===== src/rtl/tri_arb_pkg.sv =====
// Shared types and widths for the tri_arbiter slice: FSM state encoding and
// the side/cosine/class widths of the triangle engine interface.
package tri_arb_pkg;

    typedef enum logic [1:0] {
        IDLE,
        SEND,
        RECV,
        RESP
    } state_t;

    localparam int LEN_W     = 8;
    localparam int COS_W     = 16;
    localparam int TRI_W     = 2;
    localparam int NUM_SIDES = 3;

    localparam int JOB_W = NUM_SIDES * LEN_W;
    localparam int RSP_W = NUM_SIDES * COS_W;

    localparam logic [1:0] LAST_BEAT = 2'(NUM_SIDES - 1);

endpackage


===== src/rtl/tri_arb_rr_arbiter.sv =====
// Combinational round-robin picker: searches the request vector starting one
// past the last winner and returns a one-hot grant plus its encoded index.
module rr_arbiter #(
    parameter int N  = 4,
    parameter int IW = $clog2(N)
) (
    input  logic [N-1:0]  i_req,
    input  logic [IW-1:0] i_last,
    output logic [N-1:0]  o_grant,
    output logic [IW-1:0] o_idx,
    output logic          o_any
);

    int            w_cand;
    logic [IW-1:0] w_candIdx;
    logic          w_found;

    always_comb begin
        o_grant   = '0;
        o_idx     = '0;
        w_found   = 1'b0;
        w_cand    = 0;
        w_candIdx = '0;
        for (int k = 1; k <= N; k++) begin
            w_cand    = (int'(i_last) + k) % N;
            w_candIdx = IW'(w_cand);
            if (!w_found && i_req[w_candIdx]) begin
                w_found            = 1'b1;
                o_grant[w_candIdx] = 1'b1;
                o_idx              = w_candIdx;
            end
        end
    end

    assign o_any = |i_req;

endmodule


===== src/rtl/tri_arbiter.sv =====
// Round-robin front end sharing one triangle engine among N_REQ requesters.
// Optional RECV watchdog enabled by defining TRI_ARB_TIMEOUT_EN.
module tri_arbiter
    import tri_arb_pkg::*;
#(
    parameter int N_REQ = 4
`ifdef TRI_ARB_TIMEOUT_EN
    , parameter int TIMEOUT = 255
`endif
) (
    input  logic                     i_clk,
    input  logic                     i_rst,
    input  logic [N_REQ-1:0]         i_req_valid,
    input  logic [N_REQ*JOB_W-1:0]   i_req_len,
    output logic [N_REQ-1:0]         o_req_ready,
    output logic                     o_rsp_valid,
    input  logic                     i_rsp_ready,
    output logic [$clog2(N_REQ)-1:0] o_rsp_id,
    output logic [TRI_W-1:0]         o_rsp_tri,
    output logic [RSP_W-1:0]         o_rsp_cos,
    output logic                     o_rsp_err,
    output logic                     o_eng_in_valid,
    output logic [LEN_W-1:0]         o_eng_in_length,
    input  logic                     i_eng_out_valid,
    input  logic [COS_W-1:0]         i_eng_out_cos,
    input  logic [TRI_W-1:0]         i_eng_out_tri,
    output logic                     o_busy
);

    localparam int IW = $clog2(N_REQ);

    state_t                r_state;
    logic [1:0]            r_cnt;
    logic [IW-1:0]         r_last;
    logic [IW-1:0]         r_id;
    logic [JOB_W-LEN_W-1:0] r_pend;
    logic                  r_engInValid;
    logic [LEN_W-1:0]      r_engInLen;
    logic                  r_rspValid;
    logic [TRI_W-1:0]      r_tri;
    logic [RSP_W-1:0]      r_cos;

    logic [N_REQ-1:0]      w_grant;
    logic [IW-1:0]         w_idx;
    logic                  w_any;
    logic [JOB_W-1:0]      w_jobLen;

    rr_arbiter #(
        .N  (N_REQ),
        .IW (IW)
    ) u_rr (
        .i_req   (i_req_valid),
        .i_last  (r_last),
        .o_grant (w_grant),
        .o_idx   (w_idx),
        .o_any   (w_any)
    );

    always_comb begin
        w_jobLen = '0;
        for (int i = 0; i < N_REQ; i++) begin
            if (w_grant[i]) w_jobLen = i_req_len[i*JOB_W +: JOB_W];
        end
    end

`ifdef TRI_ARB_TIMEOUT_EN
    localparam int WD_W = (TIMEOUT > 1) ? $clog2(TIMEOUT + 1) : 1;
    logic [WD_W-1:0] r_wdog;
    logic            r_err;
`endif

    // Single FSM: b and c wait in r_pend and shift out one side per SEND beat.
    always_ff @(posedge i_clk) begin
        if (i_rst) begin
            r_state      <= IDLE;
            r_cnt        <= '0;
            r_last       <= IW'(N_REQ - 1);
            r_id         <= '0;
            r_pend       <= '0;
            r_engInValid <= 1'b0;
            r_engInLen   <= '0;
            r_rspValid   <= 1'b0;
            r_tri        <= '0;
            r_cos        <= '0;
`ifdef TRI_ARB_TIMEOUT_EN
            r_wdog       <= '0;
            r_err        <= 1'b0;
`endif
        end else begin
            case (r_state)
                IDLE: begin
                    if (w_any) begin
                        r_last       <= w_idx;
                        r_id         <= w_idx;
                        r_engInValid <= 1'b1;
                        r_engInLen   <= w_jobLen[LEN_W-1:0];
                        r_pend       <= w_jobLen[JOB_W-1:LEN_W];
                        r_cnt        <= '0;
`ifdef TRI_ARB_TIMEOUT_EN
                        r_err        <= 1'b0;
`endif
                        r_state      <= SEND;
                    end
                end
                SEND: begin
                    if (r_cnt == LAST_BEAT) begin
                        r_engInValid <= 1'b0;
                        r_engInLen   <= '0;
                        r_cnt        <= '0;
`ifdef TRI_ARB_TIMEOUT_EN
                        r_wdog       <= '0;
`endif
                        r_state      <= RECV;
                    end else begin
                        r_cnt      <= r_cnt + 2'd1;
                        r_engInLen <= r_pend[LEN_W-1:0];
                        r_pend     <= r_pend >> LEN_W;
                    end
                end
                RECV: begin
                    if (i_eng_out_valid) begin
                        r_cos[r_cnt*COS_W +: COS_W] <= i_eng_out_cos;
                        if (r_cnt == 2'd0) r_tri <= i_eng_out_tri;
`ifdef TRI_ARB_TIMEOUT_EN
                        r_wdog <= '0;
`endif
                        if (r_cnt == LAST_BEAT) begin
                            r_cnt      <= '0;
                            r_rspValid <= 1'b1;
                            r_state    <= RESP;
                        end else begin
                            r_cnt <= r_cnt + 2'd1;
                        end
                    end
`ifdef TRI_ARB_TIMEOUT_EN
                    // A silent engine yields an error response with zeroed payload.
                    else if (r_wdog == WD_W'(TIMEOUT - 1)) begin
                        r_cnt      <= '0;
                        r_tri      <= '0;
                        r_cos      <= '0;
                        r_err      <= 1'b1;
                        r_rspValid <= 1'b1;
                        r_state    <= RESP;
                    end else begin
                        r_wdog <= r_wdog + 1'b1;
                    end
`endif
                end
                RESP: begin
                    if (i_rsp_ready) begin
                        r_rspValid <= 1'b0;
                        r_state    <= IDLE;
                    end
                end
                default: r_state <= IDLE;
            endcase
        end
    end

    assign o_req_ready     = (r_state == IDLE) ? w_grant : '0;
    assign o_rsp_valid     = r_rspValid;
    assign o_rsp_id        = r_id;
    assign o_rsp_tri       = r_tri;
    assign o_rsp_cos       = r_cos;
    assign o_eng_in_valid  = r_engInValid;
    assign o_eng_in_length = r_engInLen;
    assign o_busy          = (r_state != IDLE);
`ifdef TRI_ARB_TIMEOUT_EN
    assign o_rsp_err       = r_err;
`else
    assign o_rsp_err       = 1'b0;
`endif

endmodule


===== config.mk =====
export PLATFORM = ihp-sg13g2
export DESIGN_NAME = tri_arbiter
export DESIGN_NICKNAME = d
export VERILOG_FILES = /design/src/rtl/tri_arb_pkg.sv /design/src/rtl/tri_arb_rr_arbiter.sv /design/src/rtl/tri_arbiter.sv
export SDC_FILE = /design/constraint.sdc
export NUM_CORES = 1
export LEC_CHECK = 0
export ABC_AREA = 1
export ABC_CLOCK_PERIOD_IN_PS = 2100
export BUFFER_PORTS_ARGS = -buffer_cell sg13g2_buf_2
export CORE_MARGIN = 20
export CORE_UTILIZATION = 40
export DETAILED_ROUTE_END_ITERATION = 10
export PLACE_DENSITY_LB_ADDON = 0.2
export SLEW_MARGIN = 20
export SYNTH_ARGS = -nofsm -noshare
export SYNTH_HDL_FRONTEND = slang
export SYNTH_HIERARCHICAL = 1
export SYNTH_SLANG_ARGS = --single-unit

===== constraint.sdc =====
create_clock -name i_clk -period 2.1 [get_ports i_clk]
set_input_delay 0.42 -clock i_clk [delete_from_list [all_inputs] [get_ports i_clk]]
set_output_delay 0.42 -clock i_clk [all_outputs]
set_load 0.01 [all_outputs]

==> results.py, run 1 <==
metrics = {
    "worst_setup_path": {
        "crit_path_start_kind": "register",
        "worst_ep_arrival_time_ns": 1.53,
        "crit_required_ns": 1.68,
        "r2r_start": "r_last[0]",
        "path_max_fanout": 8,
        "ff2ff_path_depth": 17,
        "r2r_end": "o_eng_in_length[7]",
        "r2r_setup_slack_ns": 0.28,
        "worstSetupEndpointType": "primary output",
        "critical_path_class": "register to primary output",
    },
    "global_route": {
        "grt-ovfl-total": 0,
        "grt_pass1_wl_um": 35700,
        "antenna_found_initial": 0,
        "grt_max_degree": 17,
        "track_usage": 0.0858,
        "grt_pass1_vias": 5298,
    },
    "synthesis": {
        "syn_avg_cell_area_sq_um": 13.3,
        "yosysUniqueCellTypes": 27,
        "netlist.top_cell.by_area": "dfrbpq_1",
        "ys_warn_count": 4,
        "ys_ff_latch": 84,
        "syn_area_sq_um": 9350,
        "yosysTopAreaCellShare": 0.440,
        "synth_area_leaders": "dfrbpq_1 44%, a21oi_1 14%, nand2_1 13%",
        "synth-seq-area-share": 0.440,
        "syn_inst": 704,
    },
    "timing": {
        "rsz0062_at_grt": "no",
        "hold_viol_final": 0,
        "max_freq_mhz": 512,
        "slew_headroom": 0.837,
        "setup_viol": 0,
        "timing.final.crit_period_ns": 1.95,
        "skew_ns": 0.00438,
        "hold-worst-slack_ns": 0.283,
        "fanout_violations": 1,
        "tns_ns": 0,
        "worst_pin_slew_ns": 0.408,
        "final.period_utilization": 0.930,
        "drv_slew": 0,
    },
    "routing": {
        "avgViaCountPerCell": 5.01,
        "first_iter_violations": 312,
        "via_count": 5167,
        "wirelength_um": 23400,
        "wl_metal4_um": 332,
        "dr.max_layer_used": "Metal4",
        "dr_wl_metal3_um": 9480,
        "drtPass1Iterations": 4,
        "ant_nets": 0,
        "drt-metal2-wl_um": 13600,
        "drc": 0,
        "wl_per_cell_um": 22.7,
    },
    "clock_tree": {
        "cts_tree": "built",
        "cts.sinks": 84,
        "htreeDepth": 4,
        "cts_buffer_depth": 2,
        "clkLatencyLatePin_ns": 0.29,
        "cts-root-buf": "buf_8",
        "cts-buffers-inserted": 17,
        "clk_pin_slew_ns": 0.03,
        "cts.hold.buffers_added": 0,
    },
    "status": {
        "outcome": "finished, violations left",
        "violations": "max-fanout violations",
    },
    "place": {
        "place_congestion": 0.593,
        "io_buffers": 188,
        "dp_cells": 999,
        "hpwl_um": 19700,
    },
    "final_layout": {
        "antenna_cells": 0,
        "drive_above_1_share": 0.242,
        "layout.nets": 1143,
        "syn_to_final_growth_pct": 33.7,
        "fillers": 1391,
        "layout.cells.non_filler": 1031,
    },
    "die": {
        "die_w_um": 193,
        "core-area_sq_um": 22500,
        "dieArea_sq_um": 37200,
        "initial_core_util": 0.416,
        "die_height_um": 193,
        "io-pin-count": 190,
        "n_tap_cell": 0,
        "row_count": 39,
    },
    "worst_hold_path": {
        "min_delay_path_depth": 2,
        "min-delay-path-class": "register to register",
        "hp-start": "o_rsp_cos[1]",
        "hold_path_end": "o_rsp_cos[1]",
    },
    "power": {
        "finalPower_mw": 7.46,
        "max-vdd-ir-drop_v": 0.0113,
        "power_density_nw_per_um2": 597,
        "leakagePower_nw": 680,
    },
    "flow_run": {
        "cap_violations": 0,
    },
}
routing by layer:
layer,global-route usage,up-vias
Metal2,0.228,2214
Metal5,0,-
Metal4,0.000605,0
Metal3,0.126,62
Metal1,-,2891
critical path, cell delays in order, from the launching register on:
cell and delay [ns]:
dfrbpq_2 0.23, buf_2 0.12, nand2_1 0.06, nand2_1 0.08
nand2_2 0.11, nor2_1 0.12, and2_2 0.15, nand2_1 0.05
nand3_1 0.06, inv_2 0.08, nor2_1 0.07, buf_2 0.10
synthesized netlist by cell type:
cell type	n
nand2_1	165
a21oi_1	147
dfrbpq_1	84
inv_1	83
o21ai_1	70
nand3_1	40
nor2_1	19
buf_2	15
buf_1	13
nand2b_1	13
buf_4	12
buf_8	8
nand2_2	8
nor2_2	6
inv_2	5
nor2b_1	3
inv_4	2
inv_8	2
a221oi_1	1
and2_2	1
buf_16	1
nand3b_1	1
nor2b_2	1
nor3_1	1
tiehi	1
tielo	1
xnor2_1	1
cells by family (layout without fill, tap and decap cells):
kind of cell              after synthesis  in the layout  share of synthesized area
DFF                                    84             84                      0.440
and+or+nand+nor                       258            258                      0.218
buffers and inverters                 141            385                      0.127
xor gates and xnor gates                1              1                    0.00155
other                                   2             85                    0.00155
AOI/OAI and AO/OA                     218            218                      0.212
final cells by class:
| cell class | count | area, sq um | share of cell area |
|---|---|---|---|
| repair buffers | 264 | 2360 | 0.188 |
| tie cells | 85 | 617 | 0.0493 |
| clock buffers | 17 | 749 | 0.0599 |
| flip-flops and latches | 84 | 4120 | 0.329 |
| multi-input cells | 477 | 4050 | 0.324 |
| clock inverters | 12 | 65.3 | 0.00522 |
| inverters | 92 | 550 | 0.0440 |
worst max path at each step:
| stage | from | end |
|---|---|---|
| after global placement | i_req_valid[2] | o_eng_in_length[7] |
| after floorplan | i_req_valid[2] | o_req_ready[3] |
| after detailed placement | i_req_valid[2] | o_eng_in_length[7] |
| after global routing | r_last[0] | o_req_ready[2] |
| final | r_last[0] | o_req_ready[1] |
| after CTS | r_last[0] | o_req_ready[2] |
registers in the layout (all words and copies together) (netlist names):
register	flops
o_eng_in_length	8
o_eng_in_valid	1
o_rsp_cos	48
o_rsp_id	2
o_rsp_tri	2
o_rsp_valid	1
r_cnt	2
r_last	2
r_pend	16
r_state	2
power breakdown:
part	switching, mW	internal (mW)	total, mW
registers	0.131	2.60	2.73
logic	1.85	1.20	3.05
clock network	0.518	1.16	1.67
total	2.50	4.96	7.46
layout by cell type, fill, tap and decap left out:
cell	Yosys	routed
buf_2	15	198
nand2_1	165	164
a21oi_1	147	147
inv_1	83	95
tiehi	1	84
dfrbpq_1	84	82
o21ai_1	70	70
buf_1	13	60
nand3_1	40	40
nor2_1	19	18
buf_16	1	16
nand2b_1	13	13
nand2_2	8	9
nor2_2	6	7
buf_8	8	5
inv_2	5	4
inv_4	2	3
nor2b_1	3	3
inv_8	2	2
buf_4	12	2
dfrbpq_2	0	2
nor2b_2	1	1
nor3_1	1	1
a221oi_1	1	1
tielo	1	1
xnor2_1	1	1
and2_2	1	1
nand3b_1	1	1
stage by stage:
step	setup slack, ns	utilization	instance area (sq um)
5_1_grt	0.0192	0.556	12500
6_report	0.148	0.556	12500
2_1_floorplan	0.229	-	9960
3_5_place_dp	0.114	0.518	11600
3_3_place_gp	0.148	0.518	11600
4_1_cts	0.0447	0.554	12500
repair_timing:
item                       CTS  global route
setup buffers                1             2
cloned                       0             0
setup endpoints to repair    1            11
gates resized for setup      0             6
pin swaps                    0             2
Note: power is estimated with default switching activity, not from simulation.
==> run 2: changes to the inputs <==
--- a/config.mk
+++ b/config.mk
@@ -6,7 +6,7 @@
 export NUM_CORES = 1
 export LEC_CHECK = 0
 export ABC_AREA = 1
-export ABC_CLOCK_PERIOD_IN_PS = 2100
+export ABC_CLOCK_PERIOD_IN_PS = 2000
 export BUFFER_PORTS_ARGS = -buffer_cell sg13g2_buf_2
 export CORE_MARGIN = 20
 export CORE_UTILIZATION = 40
==> constraint.sdc (replaced) <==
create_clock -name i_clk -period 2 [get_ports i_clk]
set_input_delay 0.4 -clock i_clk [delete_from_list [all_inputs] [get_ports i_clk]]
set_output_delay 0.4 -clock i_clk [all_outputs]
set_load 0.01 [all_outputs]
==> run 2 against run 1 <==
  * The run still ends with max-fanout violations unresolved
  * Die area did not move
  * Worst setup slack got worse by 0.049 ns
  * Global-route usage rose by 0.072 points
  * Largest power group unchanged
  * Utilization rose by 0.51 points
  * First-iteration DRC count fell by 2.9%
  * Final cell count rose by 1.2%
  * Sequential cell count did not move
  * Critical path type unchanged
  * Register-to-register slack got worse by 0.07 ns
  * Clock skew rose by 0.0012 ns
  * Count of clock-buffer cells in the layout did not move
  * Wire length rose by 1.6%
==> results.py, run 2 (synthesized netlist as in run 1, its figures left out) <==
metrics = {
    "status": {
        "outcome": "finished, violations left",
        "violations": "max-fanout violations",
    },
    "worst_setup_path": {
        "critPathSlowestCell": "dfrbpq_2",
        "crit_top_cell": "nand2_2",
        "cpLargestDelayFamily": "simple AND/OR/NAND/NOR gates",
        "path_max_fanout": 6,
        "slowest_delay_ns": 0.24,
        "crit_path_start_kind": "register",
        "worstSetupEndpointType": "primary output",
        "crit_required_ns": 1.60,
        "path_buf_inv": 4,
        "worstPathCellList": "buf_8 > nand2_2 > nand2_2 > buf_8 > nor2_1 > nor2_2 > nand2_2 > nand2_1 > buf_2 > nand3_1 > nand3_1 > nor2b_1 > buf_2",
        "critical_path_class": "register to primary output",
        "worst_ep_arrival_time_ns": 1.50,
    },
    "power": {
        "power.internal_mw": 5.25,
        "power_switching_share": 0.337,
        "power_density_nw_per_um2": 628,
        "p_switching_mw": 2.67,
        "max-vdd-ir-drop_v": 0.0127,
        "leakagePower_nw": 676,
        "clkPwrFrac": 0.222,
        "p_comb_frac": 0.415,
        "seq_power_share": 0.363,
    },
    "clock_tree": {
        "cts.hold.buffers_added": 0,
        "cts_buffer_depth": 2,
        "htreeDepth": 4,
        "cts-buffers-inserted": 17,
        "cts.sinks": 84,
        "cts_tree": "built",
        "cts-root-buf": "buf_8",
        "clkLatencyLatePin_ns": 0.29,
        "clk_pin_slew_ns": 0.03,
    },
    "final_layout": {
        "antenna_cells": 0,
        "layout.nets": 1155,
        "drive_above_1_share": 0.245,
        "syn_to_final_growth_pct": 34.9,
        "largest_reg_flops": 48,
        "fillers": 1370,
        "multi_input_area_sq_um": 4060,
        "final_cell_mix": "199 x buf_2, 161 x nand2_1, 147 x a21oi_1",
        "seqCellArea_sq_um": 4120,
        "final_common_cell": "buf_2",
    },
    "timing": {
        "max_freq_mhz": 526,
        "timing.final.crit_period_ns": 1.90,
        "fanout_violations": 1,
        "hold_viol_final": 0,
        "drv_slew": 0,
        "slew_headroom": 0.862,
        "skew_ns": 0.00562,
        "setup_slack_ns": 0.0986,
        "tns_ns": 0,
        "setup_viol": 0,
        "rsz0062_at_grt": "yes",
        "worst_pin_slew_ns": 0.346,
        "final.period_utilization": 0.951,
    },
    "place": {
        "hpwl_um": 20000,
        "preCtsSetupSlack_ns": 0.0432,
        "io_buffers": 188,
        "place_congestion": 0.578,
    },
    "routing": {
        "via_count": 5209,
        "wl_metal4_um": 572,
        "first_iter_violations": 303,
        "wl_per_cell_um": 22.8,
        "avgViaCountPerCell": 4.99,
        "dr_wl_metal3_um": 9320,
        "drc": 0,
        "drtPass1Iterations": 4,
        "ant_nets": 0,
        "wirelength_um": 23800,
        "drt-metal2-wl_um": 13900,
    },
    "die": {
        "core-area_sq_um": 22500,
        "io-pin-count": 190,
        "die_w_um": 193,
        "n_tap_cell": 0,
        "initial_core_util": 0.416,
        "dieArea_sq_um": 37200,
        "row_count": 39,
        "die_height_um": 193,
    },
    "flow_run": {
        "cap_violations": 0,
    },
    "global_route": {
        "track_usage": 0.0865,
        "grt-ovfl-total": 0,
        "grt_pass1_vias": 5330,
        "grt_max_degree": 17,
        "grt_pass1_wl_um": 36000,
        "antenna_found_initial": 0,
    },
    "worst_hold_path": {
        "min-delay-path-class": "input pin to register",
    },
}
run 2: cell types whose count changed in the layout (fill, tap and decap cells not counted), sizes merged:
cell / delta
buf: +12
run 2: timing repair:
| action | 4_1_cts | 5_1_grt |
|---|---|---|
| pin swaps | 0 | 5 |
| hold endpoints to repair | 0 | 0 |
| resized for setup | 3 | 14 |
| setup endpoints to repair | 2 | 7 |
| setup buffers | 1 | 12 |
run 2: layout make-up:
cell class,instances,area share
Clock inverter,12,0.00518
Clock buffer,17,0.0594
Inverter,92,0.0439
Multi-Input combinational cell,477,0.322
Sequential cell,84,0.326
Timing Repair Buffer,276,0.194
Tie cell,85,0.0489
run 2: stage by stage:
| stage | util | power [mW] | area (sq um) | cells | hold slack (ns) |
|---|---|---|---|---|---|
| 2_1_floorplan | - | 5.20 | 9960 | 787 | 0.277 |
| 3_3_place_gp | 0.517 | 6.02 | 11600 | 1001 | 0.275 |
| 3_5_place_dp | 0.517 | 6.03 | 11600 | 1001 | 0.278 |
| 4_1_cts | 0.553 | 7.84 | 12500 | 1031 | 0.243 |
| 5_1_grt | 0.561 | 8.52 | 12600 | 1043 | 0.247 |
| 6_report | 0.561 | 7.92 | 12600 | 1043 | 0.268 |
run 2: final timing paths:
path / from / endpoint / slack, ns / cells after the start
max: r_last[0] / o_req_ready[3] / 0.1 / 13
min: i_rsp_ready / o_rsp_valid / 0.27 / 2
max reg2reg: r_last[0] / o_eng_in_length[6] / 0.21 / 17
min reg2reg: o_rsp_cos[6] / o_rsp_cos[6] / 0.28 / 2
run 2: power groups by stage:
stage,clock (mW),combinational [mW],sequential (mW)
floorplan,0,2.31,2.89
global placement,0,3.13,2.89
detailed placement,0,3.14,2.89
CTS,1.79,3.16,2.88
global route,1.86,3.76,2.90
finish,1.76,3.29,2.87
run 2: worst reg2reg max path, stage delays in order (launching register included):
cell and delay (ns):
dfrbpq_2 0.23, buf_8 0.10, xnor2_1 0.11, nand2_1 0.07, nand2_2 0.06, nor2_2 0.08
buf_2 0.10, nand2_2 0.06, nor2_1 0.07, nor2_1 0.06, nand2_2 0.07, buf_1 0.09
buf_2 0.12, buf_1 0.12, a21oi_1 0.07, nand2_1 0.05, nand2_1 0.09, a21oi_1 0.10
run 2: routing by layer:
metal / up-vias / track usage / share of wire
Metal4: 0 / 0.000726 / 0.024
Metal5: - / 0 / 0
Metal3: 94 / 0.122 / 0.39
Metal1: 2914 / - / -
Metal2: 2201 / 0.236 / 0.58
